The PDK used here is IHP SG13G2 with a modified .lib file: the timing, capacitance and power values were changed, while the .lef, .gds and wire RC files are unchanged. All results below are for the modified .lib, and differ from what the original PDK gives.

--- src/rtl/ex_divider.sv ---
// ---------------------------------------------------------------------------
// ex_divider
//
// Multi-cycle 32-bit MIPS DIV/DIVU unit for the EX stage. It uses a radix-2
// restoring algorithm over 32 iterations. The remainder is returned on hi and
// the quotient on lo. It holds the pipeline via stall_req until the result is
// ready, and discards in-flight work on flush.
//
// Ports
//   clk        in   1   clock, rising edge
//   rst        in   1   asynchronous active-low reset
//   start      in   1   EX instruction is DIV/DIVU (held while in EX)
//   is_signed  in   1   1 = DIV, 0 = DIVU
//   operand_1  in  32   dividend, sampled at acceptance
//   operand_2  in  32   divisor, sampled at acceptance
//   flush      in   1   cancel any operation (beats start)
//   stall_req  out  1   combinational pipeline hold
//   done       out  1   registered one-cycle result-valid pulse
//   hi         out 32   remainder
//   lo         out 32   quotient
// ---------------------------------------------------------------------------
module ex_divider (
   input  logic        clk,
   input  logic        rst,
   input  logic        start,
   input  logic        is_signed,
   input  logic [31:0] operand_1,
   input  logic [31:0] operand_2,
   input  logic        flush,
   output logic        stall_req,
   output logic        done,
   output logic [31:0] hi,
   output logic [31:0] lo
);

   localparam logic [1:0] S_IDLE = 2'd0;
   localparam logic [1:0] S_CALC = 2'd1;
   localparam logic [1:0] S_DONE = 2'd2;

   logic [1:0]  r_state;
   logic [5:0]  r_cnt;
   logic [64:0] r_work;   // {rem[32:0], quot[31:0]}
   logic [31:0] r_div;    // divisor magnitude
   logic        r_qneg;
   logic        r_rneg;
   logic        r_done;
   logic [31:0] r_hi;
   logic [31:0] r_lo;

   logic [31:0] w_mag1;
   logic [31:0] w_mag2;
   logic [33:0] w_sub;
   logic [64:0] w_keep;
   logic [64:0] w_rest;
   logic [64:0] w_next;
   logic [31:0] w_quot;
   logic [31:0] w_rem;

   always_comb begin
      w_mag1 = (is_signed && operand_1[31]) ? (32'd0 - operand_1) : operand_1;
      w_mag2 = (is_signed && operand_2[31]) ? (32'd0 - operand_2) : operand_2;
      // Trial subtract on the shifted remainder; bit 33 is the borrow/sign.
      w_sub  = r_work[64:31] - {2'b00, r_div};
      w_keep = {w_sub[32:0], r_work[30:0], 1'b1};
      w_rest = {r_work[63:0], 1'b0};
      w_next = w_sub[33] ? w_rest : w_keep;
      w_quot = r_qneg ? (32'd0 - w_next[31:0])  : w_next[31:0];
      w_rem  = r_rneg ? (32'd0 - w_next[63:32]) : w_next[63:32];
   end

   always_ff @(posedge clk or negedge rst) begin
      if (!rst) begin
         r_state <= S_IDLE;
         r_cnt   <= 6'd0;
         r_work  <= 65'd0;
         r_div   <= 32'd0;
         r_qneg  <= 1'b0;
         r_rneg  <= 1'b0;
         r_done  <= 1'b0;
         r_hi    <= 32'd0;
         r_lo    <= 32'd0;
      end else if (flush) begin
         r_state <= S_IDLE;
         r_done  <= 1'b0;
      end else begin
         case (r_state)
            S_IDLE: begin
               r_done <= 1'b0;
               if (start) begin
                  if (operand_2 == 32'd0) begin
                     r_state <= S_DONE;
                     r_done  <= 1'b1;
                     r_lo    <= 32'hFFFF_FFFF;
                     r_hi    <= operand_1;
                  end else begin
                     r_state <= S_CALC;
                     r_work  <= {33'd0, w_mag1};
                     r_div   <= w_mag2;
                     r_qneg  <= is_signed & (operand_1[31] ^ operand_2[31]);
                     r_rneg  <= is_signed & operand_1[31];
                     r_cnt   <= 6'd0;
                  end
               end
            end
            S_CALC: begin
               r_work <= w_next;
               r_cnt  <= r_cnt + 6'd1;
               if (r_cnt == 6'd31) begin
                  r_state <= S_DONE;
                  r_done  <= 1'b1;
                  r_lo    <= w_quot;
                  r_hi    <= w_rem;
               end
            end
            S_DONE: begin
               // start here still belongs to the finished instruction.
               r_state <= S_IDLE;
               r_done  <= 1'b0;
            end
            default: begin
               r_state <= S_IDLE;
               r_done  <= 1'b0;
            end
         endcase
      end
   end

   assign stall_req = ((r_state == S_IDLE) & start & ~flush) | (r_state == S_CALC);
   assign done      = r_done;
   assign hi        = r_hi;
   assign lo        = r_lo;

endmodule

--- config.mk ---
export PLATFORM = ihp-sg13g2
export DESIGN_NAME = ex_divider
export DESIGN_NICKNAME = d
export VERILOG_FILES = /design/src/rtl/ex_divider.sv
export SDC_FILE = /design/constraint.sdc
export NUM_CORES = 1
export LEC_CHECK = 0
export BUFFER_PORTS_ARGS = -buffer_cell sg13g2_buf_4
export CAP_MARGIN = 25
export CORE_MARGIN = 20
export CORE_UTILIZATION = 61
export DETAILED_ROUTE_END_ITERATION = 8
export GPL_TIMING_DRIVEN = 0
export LIB_FILES = /design/modified/sg13g2_stdcell_typ_1p20V_25C.lib
export PLACE_DENSITY = 0.8
export SLEW_MARGIN = 15
export SYNTH_ARGS = -nofsm -noshare
export SYNTH_HDL_FRONTEND = slang
export SYNTH_SLANG_ARGS = --single-unit
--- constraint.sdc ---
create_clock -name clk -period 3.5 [get_ports clk]
set_input_delay 0 -clock clk [delete_from_list [all_inputs] [get_ports clk]]
set_output_delay 0 -clock clk [all_outputs]
set_load 0.01 [all_outputs]
--- ihp-sg13g2_excerpts/config.mk ---
# Some lines of ihp-sg13g2/config.mk
# A value set with ?= is a default, which the design's own settings replace.
export DONT_USE_CELLS += \
sg13g2_lgcp_1 \
sg13g2_sighold \
sg13g2_slgcp_1 \
sg13g2_dfrbp_2
export IO_PLACER_V ?= Metal2
export IO_PLACER_H ?= Metal3
export CORE_MARGIN ?= 17.5
export PLACE_DENSITY ?= 0.65
export MIN_ROUTING_LAYER    ?= Metal2
export MAX_ROUTING_LAYER    ?= Metal5
--- ihp-sg13g2_excerpts/tech.lef ---
# Some lines of ihp-sg13g2/lef/sg13g2_tech.lef
LAYER Metal1
  TYPE ROUTING ;
  DIRECTION HORIZONTAL ;
  PITCH 0.42 ;
  WIDTH 0.16 ;
END Metal1
LAYER Metal2
  TYPE ROUTING ;
  DIRECTION VERTICAL ;
  PITCH 0.48 ;
  WIDTH 0.20 ;
END Metal2
LAYER Metal3
  TYPE ROUTING ;
  DIRECTION HORIZONTAL ;
  PITCH 0.42 ;
  WIDTH 0.20 ;
END Metal3
LAYER Metal4
  TYPE ROUTING ;
  DIRECTION VERTICAL ;
  PITCH 0.48 ;
  WIDTH 0.20 ;
END Metal4
LAYER Metal5
  TYPE ROUTING ;
  DIRECTION HORIZONTAL ;
  PITCH 0.42 ;
  WIDTH 0.20 ;
END Metal5
# Some lines of ihp-sg13g2/lef/sg13g2_stdcell.lef
SITE CoreSite
  CLASS CORE ;
  SIZE 0.48 BY 3.78 ;
END CoreSite
--- ihp-sg13g2_excerpts/setRC.tcl ---
# Some lines of ihp-sg13g2/setRC.tcl
# Resistance in kohm and capacitance in pF, per um of wire. Final timing uses extracted values instead.
set_layer_rc -layer Metal2 -resistance 2.53519E-03 -capacitance 1.69121E-04
set_layer_rc -layer Metal3 -resistance 1.54329E-03 -capacitance 1.82832E-04
set_layer_rc -layer Metal4 -resistance 6.31424E-04 -capacitance 1.66454E-04
set_layer_rc -layer Metal5 -resistance 6.84051E-04 -capacitance 8.57431E-05
set_wire_rc -signal -resistance 2.07259E-03 -capacitance 1.73072E-04
set_wire_rc -clock -resistance 2.48603E-03 -capacitance 1.44812E-04
--- ihp-sg13g2_excerpts/modified/cells.lib ---
/* Modified .lib (not the original IHP SG13G2 values) */
/* Excerpt of the modified library that the flow read. It holds, for a selection of cell families,
   the type with the most instances after synthesis of the first run. It also covers part of the
   worst setup path after synthesis of the first run. Some of that path's arcs have their delay
   table, with only the index points near the path's slews and loads. Of an arc's conditions, only
   those that set its delay on the path are kept. Further tables are examples, with their first few
   index points only. Other cells, attributes and tables are omitted. */
/* /design/modified/sg13g2_stdcell_typ_1p20V_25C.lib (modified) */
library (sg13g2_stdcell_typ_1p20V_25C) {
  delay_model : table_lookup;
  capacitive_load_unit (1,pf);
  leakage_power_unit : "1pW";
  time_unit : "1ns";
  voltage_unit : "1V";
  nom_voltage : 1.2;
  power_lut_template (POWER_7x7ds1) {
    variable_1 : input_transition_time;
    variable_2 : total_output_net_capacitance;
  }
  lu_table_template (TIMING_DELAY_7x7ds1) {
    variable_1 : input_net_transition;
    variable_2 : total_output_net_capacitance;
  }
  power_lut_template (passive_POWER_7x1ds1) {
    variable_1 : input_transition_time;
  }
  cell (sg13g2_a21oi_1) {
    area : 9.072;
    cell_leakage_power : 112.187;
    pin (Y) {
      direction : "output";
      function : "!((A1*A2)+B1)";
    }
    pin (A1) {
      direction : "input";
      capacitance : 0.00340573;
      rise_capacitance : 0.00337409;
      fall_capacitance : 0.00343737;
    }
    pin (A2) {
      direction : "input";
      capacitance : 0.00344592;
      rise_capacitance : 0.00349828;
      fall_capacitance : 0.00339357;
    }
    pin (B1) {
      direction : "input";
      capacitance : 0.00325247;
      rise_capacitance : 0.00333214;
      fall_capacitance : 0.0031728;
    }
  }
  cell (sg13g2_a221oi_1) {
    area : 14.5152;
    pin (Y) {
      direction : "output";
      function : "!((A1*A2)+(B1*B2)+C1)";
      timing () {
        related_pin : "A1";
        timing_sense : negative_unate;
        timing_type : combinational;
        when : "(A2 * B1 * !B2 * !C1)";
        cell_rise (TIMING_DELAY_7x7ds1) {
          index_1 ("0.0186, 0.0966");
          index_2 ("0.001, 0.0234, 0.039");
          values ( \
            "0.131352, 0.378041, 0.547253", \
            "0.166219, 0.415494, 0.585127" \
          );
        }
      }
    }
    pin (A1) {
      direction : "input";
      capacitance : 0.0033522;
      rise_capacitance : 0.00332361;
      fall_capacitance : 0.00338079;
    }
    pin (A2) {
      direction : "input";
      capacitance : 0.00339279;
      rise_capacitance : 0.00344736;
      fall_capacitance : 0.00333823;
    }
    pin (B1) {
      direction : "input";
      capacitance : 0.00330472;
      rise_capacitance : 0.00329532;
      fall_capacitance : 0.00331412;
    }
    pin (B2) {
      direction : "input";
      capacitance : 0.00341327;
      rise_capacitance : 0.00348633;
      fall_capacitance : 0.00334021;
    }
    pin (C1) {
      direction : "input";
      capacitance : 0.00322717;
      rise_capacitance : 0.00331471;
      fall_capacitance : 0.00313963;
    }
  }
  cell (sg13g2_and2_1) {
    area : 9.072;
    cell_leakage_power : 114.216;
    pin (X) {
      direction : "output";
      function : "(A*B)";
    }
    pin (A) {
      direction : "input";
      capacitance : 0.00239001;
      rise_capacitance : 0.00239171;
      fall_capacitance : 0.0023883;
    }
    pin (B) {
      direction : "input";
      capacitance : 0.00238395;
      rise_capacitance : 0.00243413;
      fall_capacitance : 0.00233378;
    }
  }
  cell (sg13g2_and4_1) {
    area : 14.5152;
    pin (X) {
      direction : "output";
      function : "(A*B*C*D)";
      timing () {
        related_pin : "B";
        timing_sense : positive_unate;
        timing_type : combinational;
        cell_rise (TIMING_DELAY_7x7ds1) {
          index_1 ("0.0186, 0.0966");
          index_2 ("0.001, 0.0234, 0.039");
          values ( \
            "0.125031, 0.206581, 0.250648", \
            "0.153905, 0.235734, 0.280263" \
          );
        }
      }
    }
    pin (A) {
      direction : "input";
      capacitance : 0.00222758;
      rise_capacitance : 0.00221502;
      fall_capacitance : 0.00224015;
    }
    pin (B) {
      direction : "input";
      capacitance : 0.00234604;
      rise_capacitance : 0.00237844;
      fall_capacitance : 0.00231363;
    }
    pin (C) {
      direction : "input";
      capacitance : 0.00234172;
      rise_capacitance : 0.00238287;
      fall_capacitance : 0.00230057;
    }
    pin (D) {
      direction : "input";
      capacitance : 0.0023492;
      rise_capacitance : 0.00239923;
      fall_capacitance : 0.00229916;
    }
  }
  cell (sg13g2_buf_1) {
    area : 7.2576;
    cell_leakage_power : 93.7694;
    pin (X) {
      direction : "output";
      function : "A";
    }
    pin (A) {
      direction : "input";
      capacitance : 0.00276134;
      rise_capacitance : 0.00279713;
      fall_capacitance : 0.00272554;
    }
  }
  cell (sg13g2_buf_4) {
    area : 14.5152;
    pin (X) {
      direction : "output";
      function : "A";
      timing () {
        related_pin : "A";
        timing_sense : positive_unate;
        timing_type : combinational;
        cell_rise (TIMING_DELAY_7x7ds1) {
          index_1 ("0.0966, 0.174");
          index_2 ("0.001, 0.0936");
          values ( \
            "0.0934265, 0.157164", \
            "0.117917, 0.183707" \
          );
        }
      }
    }
    pin (A) {
      direction : "input";
      capacitance : 0.00451662;
      rise_capacitance : 0.00470822;
      fall_capacitance : 0.00432503;
    }
  }
  cell (sg13g2_dfrbpq_1) {
    area : 48.9888;
    cell_leakage_power : 357.361;
    pin (Q) {
      direction : "output";
      function : "IQ";
      timing () {
        related_pin : "CLK";
        timing_sense : non_unate;
        timing_type : rising_edge;
        cell_fall (TIMING_DELAY_7x7ds1) {
          index_1 ("0.0186, 0.0966");
          index_2 ("0.001, 0.0234, 0.039");
          values ( \
            "0.118799, 0.161021, 0.187673", \
            "0.147758, 0.190077, 0.216834" \
          );
        }
      }
    }
    pin (CLK) {
      direction : "input";
      capacitance : 0.00340671;
      rise_capacitance : 0.0036523;
      fall_capacitance : 0.00312018;
      internal_power () {
        rise_power (passive_POWER_7x1ds1) {
          index_1 ("0.0186, 0.0966, 0.174");
          values ( \
            "0.0146922, 0.0141785, 0.0142136" \
          );
        }
      }
    }
    pin (D) {
      direction : "input";
      capacitance : 0.00174613;
      rise_capacitance : 0.00173372;
      fall_capacitance : 0.00175856;
    }
    pin (RESET_B) {
      direction : "input";
      capacitance : 0.00625659;
      rise_capacitance : 0.00626881;
      fall_capacitance : 0.00624641;
    }
    ff (IQ,IQN) {
      clear : "RESET_B'";
      clocked_on : "CLK";
      next_state : "D";
    }
  }
  cell (sg13g2_inv_1) {
    area : 5.4432;
    cell_leakage_power : 37.8019;
    pin (Y) {
      direction : "output";
      function : "!(A)";
      timing () {
        related_pin : "A";
        timing_sense : negative_unate;
        timing_type : combinational;
        cell_rise (TIMING_DELAY_7x7ds1) {
          index_1 ("0.0186, 0.0966");
          index_2 ("0.001, 0.0234");
          values ( \
            "0.0300245, 0.123949", \
            "0.0581568, 0.185973" \
          );
        }
      }
    }
    pin (A) {
      direction : "input";
      capacitance : 0.00312552;
      rise_capacitance : 0.00318193;
      fall_capacitance : 0.00306912;
    }
  }
  cell (sg13g2_mux2_1) {
    area : 18.144;
    cell_leakage_power : 169.974;
    pin (X) {
      direction : "output";
      function : "(!S*A0)+(S*A1)";
      timing () {
        related_pin : "A0";
        timing_sense : positive_unate;
        timing_type : combinational;
        cell_rise (TIMING_DELAY_7x7ds1) {
          index_1 ("0.0186, 0.0966, 0.174");
          index_2 ("0.001, 0.0234, 0.039");
          values ( \
            "0.0653205, 0.123709, 0.160411", \
            "0.0946831, 0.153347, 0.190128", \
            "0.114664, 0.174066, 0.210966" \
          );
        }
      }
    }
    pin (A0) {
      direction : "input";
      capacitance : 0.00342008;
      rise_capacitance : 0.0034723;
      fall_capacitance : 0.00336784;
    }
    pin (A1) {
      direction : "input";
      capacitance : 0.00354807;
      rise_capacitance : 0.00360009;
      fall_capacitance : 0.00349605;
    }
    pin (S) {
      direction : "input";
      capacitance : 0.00621188;
      rise_capacitance : 0.00626881;
      fall_capacitance : 0.00615496;
    }
  }
  cell (sg13g2_nand2_1) {
    area : 7.2576;
    cell_leakage_power : 86.1203;
    pin (Y) {
      direction : "output";
      function : "!(A*B)";
    }
    pin (A) {
      direction : "input";
      capacitance : 0.00357855;
      rise_capacitance : 0.00363027;
      fall_capacitance : 0.00352683;
    }
    pin (B) {
      direction : "input";
      capacitance : 0.00369287;
      rise_capacitance : 0.00383908;
      fall_capacitance : 0.00354665;
    }
  }
  cell (sg13g2_nand2b_2) {
    area : 14.5152;
    pin (Y) {
      direction : "output";
      function : "!(!A_N*B)";
      timing () {
        related_pin : "A_N";
        timing_sense : positive_unate;
        timing_type : combinational;
        cell_fall (TIMING_DELAY_7x7ds1) {
          index_1 ("0.0186, 0.0966");
          index_2 ("0.001, 0.0468");
          values ( \
            "0.0892664, 0.199527", \
            "0.12973, 0.240229" \
          );
        }
      }
    }
    pin (A_N) {
      direction : "input";
      capacitance : 0.0027276;
      rise_capacitance : 0.00276779;
      fall_capacitance : 0.00268743;
    }
    pin (B) {
      direction : "input";
      capacitance : 0.00696342;
      rise_capacitance : 0.00707839;
      fall_capacitance : 0.00684845;
    }
  }
  cell (sg13g2_nor2_1) {
    area : 7.2576;
    cell_leakage_power : 50.5833;
    pin (Y) {
      direction : "output";
      function : "!(A+B)";
    }
    pin (A) {
      direction : "input";
      capacitance : 0.00352719;
      rise_capacitance : 0.00349413;
      fall_capacitance : 0.00356025;
    }
    pin (B) {
      direction : "input";
      capacitance : 0.00338611;
      rise_capacitance : 0.00347161;
      fall_capacitance : 0.00330059;
    }
  }
  cell (sg13g2_nor4_2) {
    area : 21.7728;
    pin (Y) {
      direction : "output";
      function : "!(A+B+C+D)";
      timing () {
        related_pin : "D";
        timing_sense : negative_unate;
        timing_type : combinational;
        cell_rise (TIMING_DELAY_7x7ds1) {
          index_1 ("0.0186, 0.0966");
          index_2 ("0.001, 0.0468, 0.078");
          values ( \
            "0.0523034, 0.285528, 0.440685", \
            "0.0726912, 0.307046, 0.462803" \
          );
        }
      }
    }
    pin (A) {
      direction : "input";
      capacitance : 0.0066803;
      rise_capacitance : 0.00660313;
      fall_capacitance : 0.00675746;
    }
    pin (B) {
      direction : "input";
      capacitance : 0.00663191;
      rise_capacitance : 0.00661178;
      fall_capacitance : 0.00665202;
    }
    pin (C) {
      direction : "input";
      capacitance : 0.00657959;
      rise_capacitance : 0.00661217;
      fall_capacitance : 0.00654701;
    }
    pin (D) {
      direction : "input";
      capacitance : 0.00641941;
      rise_capacitance : 0.00663367;
      fall_capacitance : 0.00620514;
    }
  }
  cell (sg13g2_o21ai_1) {
    area : 9.072;
    cell_leakage_power : 70.9184;
    pin (Y) {
      direction : "output";
      function : "!((A1+A2)*B1)";
      timing () {
        related_pin : "A2";
        timing_sense : negative_unate;
        timing_type : combinational;
        cell_fall (TIMING_DELAY_7x7ds1) {
          index_1 ("0.0966, 0.174, 0.3294, 0.6408");
          index_2 ("0.001, 0.0234, 0.039");
          values ( \
            "0.0575604, 0.155242, 0.215056", \
            "0.0692496, 0.18184, 0.24449", \
            "0.0830777, 0.224672, 0.294866", \
            "0.0974326, 0.289277, 0.375446" \
          );
        }
      }
      internal_power () {
        related_pin : "B1";
        rise_power (POWER_7x7ds1) {
          index_1 ("0.0186, 0.0966, 0.174");
          index_2 ("0.001, 0.0234, 0.039");
          values ( \
            "0.00158805, 0.00206962, 0.00206247", \
            "0.00144423, 0.0018483, 0.00188484", \
            "0.00158327, 0.00171265, 0.00184052" \
          );
        }
      }
    }
    pin (A1) {
      direction : "input";
      capacitance : 0.00421444;
      rise_capacitance : 0.00433023;
      fall_capacitance : 0.00409865;
    }
    pin (A2) {
      direction : "input";
      capacitance : 0.00417575;
      rise_capacitance : 0.00440942;
      fall_capacitance : 0.00394207;
    }
    pin (B1) {
      direction : "input";
      capacitance : 0.00401204;
      rise_capacitance : 0.00412453;
      fall_capacitance : 0.00389955;
    }
  }
  cell (sg13g2_or2_1) {
    area : 9.072;
    cell_leakage_power : 63.1923;
    pin (X) {
      direction : "output";
      function : "(A+B)";
      timing () {
        related_pin : "B";
        timing_sense : positive_unate;
        timing_type : combinational;
        cell_fall (TIMING_DELAY_7x7ds1) {
          index_1 ("0.0966, 0.174, 0.3294");
          index_2 ("0.001, 0.0234");
          values ( \
            "0.0967411, 0.150569", \
            "0.115329, 0.170399", \
            "0.142444, 0.19999" \
          );
        }
      }
    }
    pin (A) {
      direction : "input";
      capacitance : 0.00239469;
      rise_capacitance : 0.00238552;
      fall_capacitance : 0.00240384;
    }
    pin (B) {
      direction : "input";
      capacitance : 0.00222821;
      rise_capacitance : 0.00227849;
      fall_capacitance : 0.00217791;
    }
  }
  cell (sg13g2_xnor2_1) {
    area : 14.5152;
    cell_leakage_power : 198.662;
    pin (Y) {
      direction : "output";
      function : "!(A^B)";
      internal_power () {
        related_pin : "B";
        rise_power (POWER_7x7ds1) {
          index_1 ("0.0186, 0.0966, 0.174");
          index_2 ("0.001, 0.0234");
          values ( \
            "0.00652282, 0.00649571", \
            "0.00624633, 0.0063756", \
            "0.0062509, 0.00638703" \
          );
        }
      }
    }
    pin (A) {
      direction : "input";
      capacitance : 0.00736454;
      rise_capacitance : 0.00740802;
      fall_capacitance : 0.00732107;
    }
    pin (B) {
      direction : "input";
      capacitance : 0.00666569;
      rise_capacitance : 0.00669359;
      fall_capacitance : 0.00663778;
    }
  }
  cell (sg13g2_xor2_1) {
    area : 14.5152;
    pin (X) {
      direction : "output";
      function : "(A^B)";
      timing () {
        related_pin : "B";
        timing_sense : positive_unate;
        timing_type : combinational;
        when : "!A";
        cell_rise (TIMING_DELAY_7x7ds1) {
          index_1 ("0.0186, 0.0966, 0.174");
          index_2 ("0.001, 0.0234");
          values ( \
            "0.0673729, 0.183012", \
            "0.0955584, 0.213152", \
            "0.114721, 0.232384" \
          );
        }
      }
    }
    pin (A) {
      direction : "input";
      capacitance : 0.0075263;
      rise_capacitance : 0.00761588;
      fall_capacitance : 0.00743671;
    }
    pin (B) {
      direction : "input";
      capacitance : 0.00672765;
      rise_capacitance : 0.00683397;
      fall_capacitance : 0.00662133;
    }
  }
}
The following results are with the modified .lib, not the original.
# ---- After elaboration in Yosys (flattened, before gate mapping)
# Cells that the tools add are included.
dict set report word_totals {
  reg_bits 172
  elab_cells 69
}
dict set report op_classes {
  add_sub_neg 6
  eq_ne 8
  mux 29
  n_bitwise 8
  reduce_logical 9
}
# op n
set ops {}
lappend ops {{$mux W32} 10}
lappend ops {{$mux W65} 3}
lappend ops {{$pmux W65 S2} 1}
lappend ops {{$pmux W32 S2} 2}
lappend ops {{$sub A1 B32 Y32 const A} 4}
lappend ops {{$sub A34 B32 Y34} 1}
lappend ops {{$logic_not A32 Y1} 1}
lappend ops {{$mux W6} 2}
lappend ops {{$pmux W6 S2} 1}
lappend ops {{$mux W2} 4}
lappend ops {{$ne A2 B2 Y1 const B} 4}
lappend ops {{$reduce_and A4 Y1} 2}
lappend ops {{$add A6 B1 Y6 const B} 1}
lappend ops {{$eq A6 B5 Y1 const B} 1}
lappend ops {{$ne A3 B3 Y1 const B} 2}
lappend ops {{$reduce_and A5 Y1} 1}
lappend ops {{$and A1 B1 Y1} 4}
lappend ops {{$mux W1} 4}
lappend ops {{$pmux W2 S2} 1}
lappend ops {{$eq A2 B1 Y1 const B} 1}
lappend ops {{$logic_and A1 B1 Y1} 2}
lappend ops {{$logic_not A2 Y1} 1}
lappend ops {{$not A1 Y1} 2}
lappend ops {{$pmux W1 S2} 1}
lappend ops {{4 further kinds} 4}

# ---- Depth between registers and ports, before layout
# Gate-level depths: netlist of the first run.
dict set report logic_depth {
  ltp_word 6
  ltp_mapped 23
  mapped_depth_nobuf 15
}

# ---- Worst setup path after synthesis of the first run
# No wires, ideal clock.
dict set report synth_timing {
  kind {reg-to-reg}
  startpoint {register r_work[31]}
  endpoint {register r_lo[31], in the netlist lo[31]}
  setup_ns 0.102
  t_arrival_ns 2.704
  required_ns 3.398
  setup_slack_ns 0.694
  path_stages_with_launch 24
  n_path_buf 8
  period_less_slack_ns 2.806
  cell_sequence {dfrbpq_1 -> buf_4 -> nand2b_2 -> a21oi_2 -> a22oi_1 -> buf_2 -> a221oi_1 -> o21ai_1 -> a21o_1 -> buf_4 -> a221oi_1 -> buf_4 -> buf_8 -> and4_1 -> buf_2 -> nand4_1 -> buf_4 -> nor4_2 -> nand3_1 -> or2_1 -> buf_4 -> o21ai_1 -> xor2_1 -> a22oi_1}
}
dict set report synth_between {
  elab_chain_len 6
}
# element line
set synth_lines {}
lappend synth_lines {{start: declaration} 42} ;# logic [64:0] r_work;
lappend synth_lines {{start signal: assignment} 97} ;# r_work <= {33'd0, w_mag1};
lappend synth_lines {{start signal: assignment} 106} ;# r_work <= w_next;
lappend synth_lines {{$sub A34 B32 Y34} 63} ;# w_sub = r_work[64:31] - {2'b00, r_div};
lappend synth_lines {{$mux W65} 66} ;# w_next = w_sub[33] ? w_rest : w_keep;
lappend synth_lines {{$sub A1 B32 Y32} 67} ;# w_quot = r_qneg ? (32'd0 - w_next[31:0]) : w_next[31:0];
lappend synth_lines {{$mux W32} 67}
lappend synth_lines {{$mux W32} 108} ;# if (r_cnt == 6'd31) begin
lappend synth_lines {{$pmux W32 S2} 86} ;# case (r_state)
lappend synth_lines {{end signal: assignment} 111} ;# r_lo <= w_quot;
lappend synth_lines {{end: declaration} 48} ;# logic [31:0] r_lo;
# No other way between the ends. The select of a mux whose other input is x is not followed.
# A chain may end at the register's enable or synchronous reset.

# ---- Worst setup path in the final report of the first run
dict set report layout_timing {
  startpoint {register r_div[22]}
  endpoint {register r_hi[27], in the netlist hi[27]}
}
dict set report layout_between {
  elab_chain_len 6
}
# element line
set layout_lines {}
lappend layout_lines {{start: declaration} 43} ;# logic [31:0] r_div;
lappend layout_lines {{start signal: assignment} 98} ;# r_div <= w_mag2;
lappend layout_lines {{$sub A34 B32 Y34 *} 63}
lappend layout_lines {{$mux W65 *} 66}
lappend layout_lines {{$sub A1 B32 Y32} 68} ;# w_rem = r_rneg ? (32'd0 - w_next[63:32]) : w_next[63:32];
lappend layout_lines {{$mux W32 *} 68}
lappend layout_lines {{$mux W32 *} 108}
lappend layout_lines {{$pmux W32 S2 *} 86}
lappend layout_lines {{end signal: assignment} 94} ;# r_hi <= operand_1;
lappend layout_lines {{end signal: assignment} 112} ;# r_hi <= w_rem;
lappend layout_lines {{end: declaration} 47} ;# logic [31:0] r_hi;
# Every way passes the cells marked *; elsewhere a longest branch is shown, timed or not. The select of a mux whose other input is x is not followed.

# ---- Cells and area after synthesis of the first run, for the excerpt's cell types
# lib_cell n area_um2
set synth_cells_by_type {}
lappend synth_cells_by_type {o21ai_1 186 1687.4}
lappend synth_cells_by_type {nand2_1 179 1299.1}
lappend synth_cells_by_type {dfrbpq_1 172 8426.1}
lappend synth_cells_by_type {nor2_1 152 1103.2}
lappend synth_cells_by_type {buf_1 149 1081.4}
lappend synth_cells_by_type {a21oi_1 127 1152.1}
lappend synth_cells_by_type {xnor2_1 109 1582.2}
lappend synth_cells_by_type {inv_1 106 577.0}
lappend synth_cells_by_type {xor2_1 69 1001.5}
lappend synth_cells_by_type {and2_1 23 208.7}
lappend synth_cells_by_type {a221oi_1 18 261.3}
lappend synth_cells_by_type {mux2_1 17 308.4}
lappend synth_cells_by_type {or2_1 16 145.2}
lappend synth_cells_by_type {buf_4 14 203.2}
lappend synth_cells_by_type {and4_1 10 145.2}
lappend synth_cells_by_type {nand2b_2 3 43.5}
lappend synth_cells_by_type {nor4_2 1 21.8}
lappend synth_cells_by_type {{other types (21)} 435 4627.1}
lappend synth_cells_by_type {total 1786 23874.3}

# ---- Slew, load and delay along the worst setup path after synthesis of the first run
# No wires, ideal clock.
dict set report synth_path_start {
  kind {reg-to-reg}
  launch_clk_at_ns 0.0000
}
# lib_cell arc edges input_transition_ns fanout load_pF arc_delay_ns
set synth_path_arcs {}
lappend synth_path_arcs {dfrbpq_1 CLK->Q rise->fall 0.0000 1 0.0043 0.1182}
lappend synth_path_arcs {buf_4 A->X fall->fall 0.0185 7 0.0310 0.0691}
lappend synth_path_arcs {nand2b_2 A_N->Y fall->fall 0.0317 2 0.0133 0.1256}
lappend synth_path_arcs {a21oi_2 A1->Y fall->rise 0.0621 3 0.0130 0.1146}
lappend synth_path_arcs {a22oi_1 A1->Y rise->fall 0.1004 1 0.0031 0.1073}
lappend synth_path_arcs {buf_2 A->X fall->fall 0.0721 9 0.0303 0.1044}
lappend synth_path_arcs {a221oi_1 B1->Y fall->rise 0.0490 2 0.0088 0.2169}
lappend synth_path_arcs {o21ai_1 A2->Y rise->fall 0.2196 3 0.0101 0.1223}
lappend synth_path_arcs {a21o_1 A2->X fall->fall 0.0842 1 0.0043 0.1679}
lappend synth_path_arcs {buf_4 A->X fall->fall 0.0395 5 0.0172 0.0695}
lappend synth_path_arcs {a221oi_1 A1->Y fall->rise 0.0240 1 0.0047 0.1746}
lappend synth_path_arcs {buf_4 A->X rise->rise 0.1606 8 0.0354 0.1380}
lappend synth_path_arcs {buf_8 A->X rise->rise 0.0474 10 0.0341 0.0688}
lappend synth_path_arcs {and4_1 B->X rise->rise 0.0262 1 0.0032 0.1360}
lappend synth_path_arcs {buf_2 A->X rise->rise 0.0397 3 0.0098 0.0661}
lappend synth_path_arcs {nand4_1 B->Y rise->fall 0.0272 1 0.0043 0.1066}
lappend synth_path_arcs {buf_4 A->X fall->fall 0.0961 4 0.0170 0.0920}
lappend synth_path_arcs {nor4_2 D->Y fall->rise 0.0253 4 0.0180 0.1406}
lappend synth_path_arcs {nand3_1 A->Y rise->fall 0.1789 2 0.0057 0.1291}
lappend synth_path_arcs {or2_1 B->X fall->fall 0.1028 1 0.0043 0.1062}
lappend synth_path_arcs {buf_4 A->X fall->fall 0.0274 3 0.0116 0.0614}
lappend synth_path_arcs {o21ai_1 A1->Y fall->rise 0.0203 1 0.0068 0.0996}
lappend synth_path_arcs {xor2_1 B->X rise->rise 0.0957 1 0.0035 0.1082}
lappend synth_path_arcs {a22oi_1 B2->Y rise->fall 0.0534 1 0.0018 0.0606}
dict set report synth_capture {
  t_arrival_ns 2.7037
  required_ns 3.3979
  setup_slack_ns 0.6942
}

The following results are with the modified .lib, not the original.
==> impl_summary.log, run 1 <==
[metrics] nature of the critical path startpoint: flop
[metrics] post-placement cell count: 2024
[metrics] leakage: 577 nW
[metrics] final standard cell utilization of the core: 0.781
[metrics] top cells by area in the synthesized netlist: sg13g2_dfrbpq_1 35%, sg13g2_o21ai_1 7.1%, sg13g2_xnor2_1 6.6%, sg13g2_nand2_1 5.4%, sg13g2_a21oi_1 4.8%
[metrics] synthesized flop and latch total: 172
[metrics] share of total power in the clock network: 0.295
[metrics] die extent in y: 238 µm
[metrics] total placed instance area: 26500 µm²
[metrics] Setup CP Type: reg -> reg
[metrics] Worst Hold Margin: 0.0240 ns
[metrics] power density of the placed cells: 252 nW/µm²
[metrics] Cell Area, Synth: 23900 µm²
[metrics] WP data required: 3.73 ns
[metrics] crit end category: flop
[metrics] post-synthesis sequential area ratio: 0.353
[metrics] post-synthesis cell type with the largest combined area: sg13g2_dfrbpq_1
[metrics] via count of the first global-routing pass: 13316
[metrics] WL/cell: 29.3 µm
[metrics] CTS Buf Count: 49
[metrics] area of the core: 38000 µm²
[metrics] final non-filler cell total: 2197
[metrics] Final setup viols: 0
[metrics] failing checks: max-fanout violations
[metrics] Final Hold Violating Endpoints: 0
[metrics] Yosys Warn Count: 1
[metrics] WP data arrival: 3.61 ns
[metrics] Post-Synthesis Net Count: 1855
[metrics] clock tree from TritonCTS: done
[metrics] total power draw: 7.47 mW
[metrics] number of H-tree levels: 5
[metrics] main flop type after synthesis: sg13g2_dfrbpq_1
[metrics] Site Rows: 51
[metrics] crit path max fanout: 8
[metrics] setup TNS: 0 ns
[metrics] area share of the largest cell type after synthesis: 0.353
[metrics] minimum setup slack after placement: -0.412 ns
[metrics] Routed WL: 64.3 mm
[metrics] Mapped Avg Cell Area: 13.4 µm²
[metrics] layout net count: 2256
[metrics] number of distinct library cells after synthesis: 38
[metrics] Syn-to-layout area delta: 24.3%
[metrics] number of max-fanout violations in the final report: 1
[metrics] number of vias in the routed layout: 14518
[metrics] overflow left after global routing: 0
[metrics] remaining number of nets flagged by the antenna check after routing: 0
[metrics] initial core utilization: 0.628
[metrics] first-pass iteration count of the detailed router: 5
[metrics] routability cong.: 0.532
[metrics] detailed-route DRC error count: 0
[metrics] cell chosen for the clock root: sg13g2_buf_8
[metrics] Reg clk slew, reported paths: 0.03 ns
[metrics] Final Cell Area: 29700 µm²
[metrics] die outline area: 56600 µm²
[metrics] total of buffers placed on input and output ports: 122
[metrics] max_slew headroom: 0.816
[metrics] gate count of the mapped netlist: 1786
[metrics] Flop pwr share: 0.511
[metrics] Antenna diodes: 0
[metrics] switching power of the nets: 1.74 mW
[metrics] minimum setup slack in the final design: 0.121 ns
[metrics] cell class contributing the biggest share of worst-path delay: compound AO/OA/AOI/OAI gates
[metrics] FMAX: 0.296 GHz
[metrics] number of clock sinks seen by CTS: 172
[metrics] maximum number of pins on one net before global-route repair: 17
[metrics] share of layout cells above drive strength 1: 0.125
[metrics] first-pass GRT wire length: 96.5 mm
[metrics] share of power burned in combinational logic: 0.194
[metrics] number of antenna violations at the first check in global routing: 0
[metrics] internal power summed over all cells: 5.73 mW
[metrics] CP most frequent cell: sg13g2_buf_2
[metrics] inserted tap cell count: 0
[metrics] number of vias per cell after detailed routing: 6.61
[metrics] status: complete, but fails checks
[metrics] count of pins on the block boundary: 135
[metrics] all-layer global routing usage: 0.146
[metrics] Fin Clk Skew: 0.0209 ns
[metrics] estimated wirelength of the detail-placed design: 49.9 mm
[metrics] filler cell count in the final layout: 1652
[metrics] # Max-Cap Violations: 0
[metrics] net switching fraction of the power: 0.233
[metrics] crit path max-delay cell type: sg13g2_a221oi_1
[metrics] Clock Latency Late Sink: 0.34 ns
[metrics] CP Buf/Inv Count: 11
[metrics] max-slew violation total from the final report: 0
[metrics] post-layout min period: 3.38 ns
[metrics] transition time at the pin with the least slew margin: 0.461 ns
[metrics] Die X-Extent: 238 µm
[metrics] Min-Delay Path Class: in -> reg
[metrics] worst-case clock buffer depth: 3
[metrics] Period Utilization, post-route: 0.965
[metrics] max incr delay on CP: 0.27 ns
[metrics] DRC marker count from the first detailed-route iteration: 1289
[metrics] Worst IR Drop VDD: 13300 µV
sequential cells by signal, indices dropped and copies added (netlist names):
name / flops
r_work: 65
hi: 32
lo: 32
r_div: 32
r_cnt: 6
r_state: 2
done: 1
r_qneg: 1
r_rneg: 1
power by group through the flow:
stage / logic [mW] / clock network [mW] / registers [mW]
detailed placement: 1.30 / 0 / 3.84
floorplan: 0.933 / 0 / 3.83
global route: 1.56 / 2.29 / 3.83
CTS: 1.38 / 2.20 / 3.81
finish: 1.45 / 2.21 / 3.82
global placement: 1.20 / 0 / 3.84
what timing repair did:
action,in CTS,in global routing
setup endpoints to repair,35,46
hold buffers,70,0
setup buffers,15,27
resized for setup,7,18
hold endpoints to repair,85,0
pin swaps,11,26
final timing paths:
check / from / endpoint / slack (ns) / cells past startpoint
min reg2reg: hi[8]$_DFFE_PN0P_ / hi[8]$_DFFE_PN0P_ / 0.25 / 2
max in group asynchronous: rst / r_work[9]$_DFFE_PN0P_ / 2.79 / 5
min: operand_2[3] / r_div[4]$_DFFE_PN0P_ / 0.02 / 5
max: r_div[22]$_DFFE_PN0P_ / hi[27]$_DFFE_PN0P_ / 0.12 / 25
min in group asynchronous: rst / hi[29]$_DFFE_PN0P_ / 0.13 / 3
max reg2reg: r_div[22]$_DFFE_PN0P_ / hi[27]$_DFFE_PN0P_ / 0.12 / 25
cell usage after synthesis (14+ instances only):
cell	number
sg13g2_and3_1	15
sg13g2_a221oi_1	18
sg13g2_or2_1	16
sg13g2_a22oi_1	38
sg13g2_nor3_1	73
sg13g2_inv_1	106
sg13g2_dfrbpq_1	172
sg13g2_and2_1	23
sg13g2_xor2_1	69
sg13g2_xnor2_1	109
sg13g2_nand2_1	179
sg13g2_nor2_1	152
sg13g2_nor2b_1	26
sg13g2_nand4_1	19
sg13g2_a21o_1	61
sg13g2_nor4_1	26
sg13g2_mux2_1	17
sg13g2_buf_4	14
sg13g2_o21ai_1	186
sg13g2_nand2b_1	48
sg13g2_nand3_1	44
sg13g2_buf_1	149
sg13g2_buf_2	38
sg13g2_a21oi_1	127
cell usage in the layout, fill, tap and decap left out, types with 3 or more instances in the layout:
cell type and instances:
sg13g2_or3_1 12, sg13g2_nor2b_1 26, sg13g2_nand3_1 44, sg13g2_buf_16 17
sg13g2_and4_1 10, sg13g2_dfrbpq_1 172, sg13g2_inv_1 106, sg13g2_buf_1 287
sg13g2_or2_1 16, sg13g2_or4_1 11, sg13g2_nor3_1 73, sg13g2_nand2b_1 48
sg13g2_buf_8 40, sg13g2_a21o_1 61, sg13g2_nand4_1 19, sg13g2_nor2_1 152
sg13g2_buf_2 63, sg13g2_a21oi_2 3, sg13g2_nand2b_2 3, sg13g2_nand3b_1 13
sg13g2_nand2_1 178, sg13g2_nor4_1 25, sg13g2_and3_1 15, sg13g2_xor2_1 69
sg13g2_xnor2_1 109, sg13g2_a221oi_1 18, sg13g2_and2_1 23, sg13g2_a21oi_1 125
sg13g2_dlygate4sd3_1 70, sg13g2_a22oi_1 38, sg13g2_o21ai_1 186, sg13g2_buf_4 139
sg13g2_mux2_1 17
final cells by class:
cell class              instances  area, µm²  area share
multi-input cells            1301      13100       0.442
repair buffers                350       4160       0.140
plain buffers                 205       1760      0.0592
inverters                     108        595      0.0200
clock buffers                  61       1610      0.0543
flip-flops and latches        172       8430       0.284
logic make-up (layout without fill, tap and decap cells):
| logic type | Yosys count | in the layout | share of synthesized area |
|---|---|---|---|
| XOR/XNOR | 178 | 178 | 0.108 |
| flip-flops | 172 | 172 | 0.353 |
| buffers and inverters | 313 | 724 | 0.0980 |
| AO/OA/AOI/OAI | 431 | 431 | 0.180 |
| AND/OR/NAND/NOR | 675 | 675 | 0.248 |
| multiplexers | 17 | 17 | 0.0129 |
worst reg2reg max path, stage by stage (launching register included):
cell             delay [ns]
sg13g2_dfrbpq_1        0.13
sg13g2_buf_2           0.09
sg13g2_inv_1           0.08
sg13g2_buf_2           0.08
sg13g2_buf_1           0.13
sg13g2_a22oi_1         0.13
sg13g2_nand3_1         0.16
sg13g2_a221oi_1        0.27
sg13g2_o21ai_1         0.08
sg13g2_buf_2           0.09
sg13g2_a21o_1          0.14
sg13g2_buf_4           0.08
sg13g2_a221oi_1        0.19
sg13g2_buf_4           0.16
sg13g2_buf_8           0.08
sg13g2_buf_4           0.10
sg13g2_nor3_1          0.06
sg13g2_xnor2_1         0.18
sg13g2_and4_1          0.20
sg13g2_buf_1           0.10
sg13g2_and4_1          0.16
sg13g2_buf_2           0.08
sg13g2_nand2_2         0.10
sg13g2_and3_1          0.11
sg13g2_o21ai_1         0.17
sg13g2_a22oi_1         0.12
per-layer routing:
layer | wire [µm] | GRT usage | vias to the layer above | part of all wire
Metal4 | 6890 | 0.0142 | 22 | 0.11
Metal3 | 25400 | 0.205 | 903 | 0.40
Metal2 | 31900 | 0.388 | 6679 | 0.50
Metal5 | 84 | 0 | - | 0.0013
Metal1 | - | - | 6914 | -
(Power assumes the default switching activity.)
==> run 2: changes to the inputs <==
- MAX_ROUTING_LAYER: unset -> Metal4
The following results are with the modified .lib, not the original.
==> impl_summary.log, run 2 (synthesized netlist as in run 1, its figures left out) <==
[metrics] Crit Reg-Reg Startpoint: r_work[31]$_DFFE_PN0P_
[metrics] nature of the critical path startpoint: flop
[metrics] start point of the critical path: r_work[31]$_DFFE_PN0P_
[metrics] Fin Clk Skew: 0.00967 ns
[metrics] number of clock sinks seen by CTS: 172
[metrics] max_slew headroom: 0.821
[metrics] minimum setup slack after placement: -0.412 ns
[metrics] end point of the most critical hold path: r_div[2]$_DFFE_PN0P_
[metrics] crit end category: flop
[metrics] all-layer global routing usage: 0.203
[metrics] Site Rows: 51
[metrics] Final setup viols: 0
[metrics] WL/cell: 29.3 µm
[metrics] max-slew violation total from the final report: 0
[metrics] inserted tap cell count: 0
[metrics] Antenna diodes: 0
[metrics] first-pass iteration count of the detailed router: 5
[metrics] CTS Buf Count: 49
[metrics] setup TNS: 0 ns
[metrics] global routing usage on Metal2: 0.387
[metrics] Min-Delay Path Class: in -> reg
[metrics] die extent in y: 238 µm
[metrics] maximum number of pins on one net before global-route repair: 17
[metrics] share of layout cells above drive strength 1: 0.125
[metrics] number of antenna violations at the first check in global routing: 0
[metrics] transition time at the pin with the least slew margin: 0.449 ns
[metrics] Setup CP Type: reg -> reg
[metrics] worst-case clock buffer depth: 3
[metrics] most frequent cells in the layout: 284 x sg13g2_buf_1, 186 x sg13g2_o21ai_1, 178 x sg13g2_nand2_1
[metrics] remaining number of nets flagged by the antenna check after routing: 0
[metrics] Period Utilization, post-route: 0.957
[metrics] Clock Latency Late Sink: 0.33 ns
[metrics] power density of the placed cells: 252 nW/µm²
[metrics] Worst R2R Setup Slack: 0.15 ns
[metrics] most common cell after layout, fill and taps aside: sg13g2_buf_1
[metrics] detailed-route DRC error count: 0
[metrics] estimated wirelength of the detail-placed design: 49.9 mm
[metrics] number of H-tree levels: 5
[metrics] cell chosen for the clock root: sg13g2_buf_8
[metrics] Worst IR Drop VDD: 14100 µV
[metrics] failing checks: max-fanout violations
[metrics] number of max-fanout violations in the final report: 1
[metrics] Die X-Extent: 238 µm
[metrics] Routed WL: 64.2 mm
[metrics] die outline area: 56600 µm²
[metrics] final standard cell utilization of the core: 0.780
[metrics] routability cong.: 0.660
[metrics] leakage: 576 nW
[metrics] crit path max fanout: 8
[metrics] Reg clk slew, reported paths: 0.02 ns
[metrics] Largest register FFs: 65
[metrics] FMAX: 0.298 GHz
[metrics] count of pins on the block boundary: 135
[metrics] total power draw: 7.46 mW
[metrics] WP data required: 3.72 ns
[metrics] minimum setup slack in the final design: 0.150 ns
[metrics] initial core utilization: 0.628
[metrics] final non-filler cell total: 2194
[metrics] WP data arrival: 3.57 ns
[metrics] via count of the first global-routing pass: 13396
[metrics] Metal4 Resource Use GR: 0.0166
[metrics] area of the core: 38000 µm²
[metrics] Syn-to-layout area delta: 24.2%
[metrics] DRC marker count from the first detailed-route iteration: 1318
[metrics] setup repair after global routing missed its margin: true
[metrics] number of vias in the routed layout: 14452
[metrics] Global Route Metal3 Usage: 0.204
[metrics] hold-critical path depth: 5
[metrics] clock tree from TritonCTS: done
[metrics] first-pass GRT wire length: 96.7 mm
[metrics] layout net count: 2253
[metrics] total placed instance area: 26500 µm²
[metrics] post-layout min period: 3.35 ns
[metrics] number of vias per cell after detailed routing: 6.59
[metrics] FF-to-FF End: hi[27]$_DFFE_PN0P_
[metrics] most used routing layer: Metal2
[metrics] count of cells along the worst register-to-register path: 27
[metrics] Final Hold Violating Endpoints: 0
[metrics] Final Cell Area: 29700 µm²
[metrics] post-placement cell count: 2024
[metrics] beginning of the worst hold path: operand_2[1]
[metrics] # Max-Cap Violations: 0
[metrics] total of buffers placed on input and output ports: 122
[metrics] overflow left after global routing: 0
[metrics] status: complete, but fails checks
[metrics] top register by number of flip-flops: r_work
[metrics] Worst Hold Margin: 0.0238 ns
## run 2: changes by cell type in the layout (fill, tap and decap cells not counted), sizes merged
cell  previous run  this run
buf            546       543
## run 2: power by group
part           switching, mW  internal (mW)  total (mW)
clock network          0.798           1.41        2.21
registers             0.0596           3.76        3.82
logic                  0.885          0.552        1.44
total                   1.74           5.72        7.46
## run 2: worst max path at each step
stage          slack, ns                  to  depth (start not counted)
3_5_place_dp       -0.41  hi[20]$_DFFE_PN0P_                         25
4_1_cts             0.04  hi[20]$_DFFE_PN0P_                         24
6_report            0.15  hi[27]$_DFFE_PN0P_                         27
5_1_grt            -0.05  hi[19]$_DFFE_PN0P_                         27
3_3_place_gp        0.14  lo[31]$_DFFE_PN0P_                         23
2_1_floorplan       0.69  lo[31]$_DFFE_PN0P_                         23
## run 2: routing by layer
metal	wire length [µm]	part of all wire	up-vias
Metal4	7240	0.11	0
Metal3	25600	0.40	915
Metal5	0	0	-
Metal1	-	-	6913
Metal2	31400	0.49	6624
## run 2: worst max-delay path, stage by stage (launching register included)
cell,delay [ns]
sg13g2_dfrbpq_1,0.13
sg13g2_buf_4,0.08
sg13g2_nand2b_2,0.14
sg13g2_a21oi_2,0.14
sg13g2_a22oi_1,0.13
sg13g2_buf_2,0.09
sg13g2_buf_4,0.08
sg13g2_a221oi_1,0.16
sg13g2_buf_2,0.10
sg13g2_o21ai_1,0.06
sg13g2_buf_2,0.08
sg13g2_a21o_1,0.15
sg13g2_buf_4,0.08
sg13g2_a221oi_1,0.19
sg13g2_buf_4,0.15
sg13g2_buf_2,0.08
sg13g2_o21ai_1,0.07
sg13g2_a221oi_1,0.19
sg13g2_buf_2,0.12
sg13g2_and4_1,0.16
sg13g2_buf_8,0.07
sg13g2_buf_8,0.06
sg13g2_and4_1,0.13
sg13g2_buf_2,0.08
sg13g2_nand2_2,0.10
sg13g2_and3_1,0.11
sg13g2_o21ai_1,0.16
sg13g2_a22oi_1,0.12
## run 2: what timing repair did
item,CTS,global route
endpoints found under the setup margin,35,47
gates resized for setup,7,18
pin swaps,11,27
setup buffers,15,24
hold endpoints to repair,85,0
hold buffers,70,0
## run 2: layout make-up
| class | instances | area (µm²) |
|---|---|---|
| multi-input cells | 1301 | 13100 |
| repair buffers | 347 | 4140 |
| inverters | 108 | 597 |
| fillers | 1660 | 8380 |
| plain buffers | 205 | 1750 |
| flip-flops and latches | 172 | 8430 |
| clock buffers | 61 | 1610 |
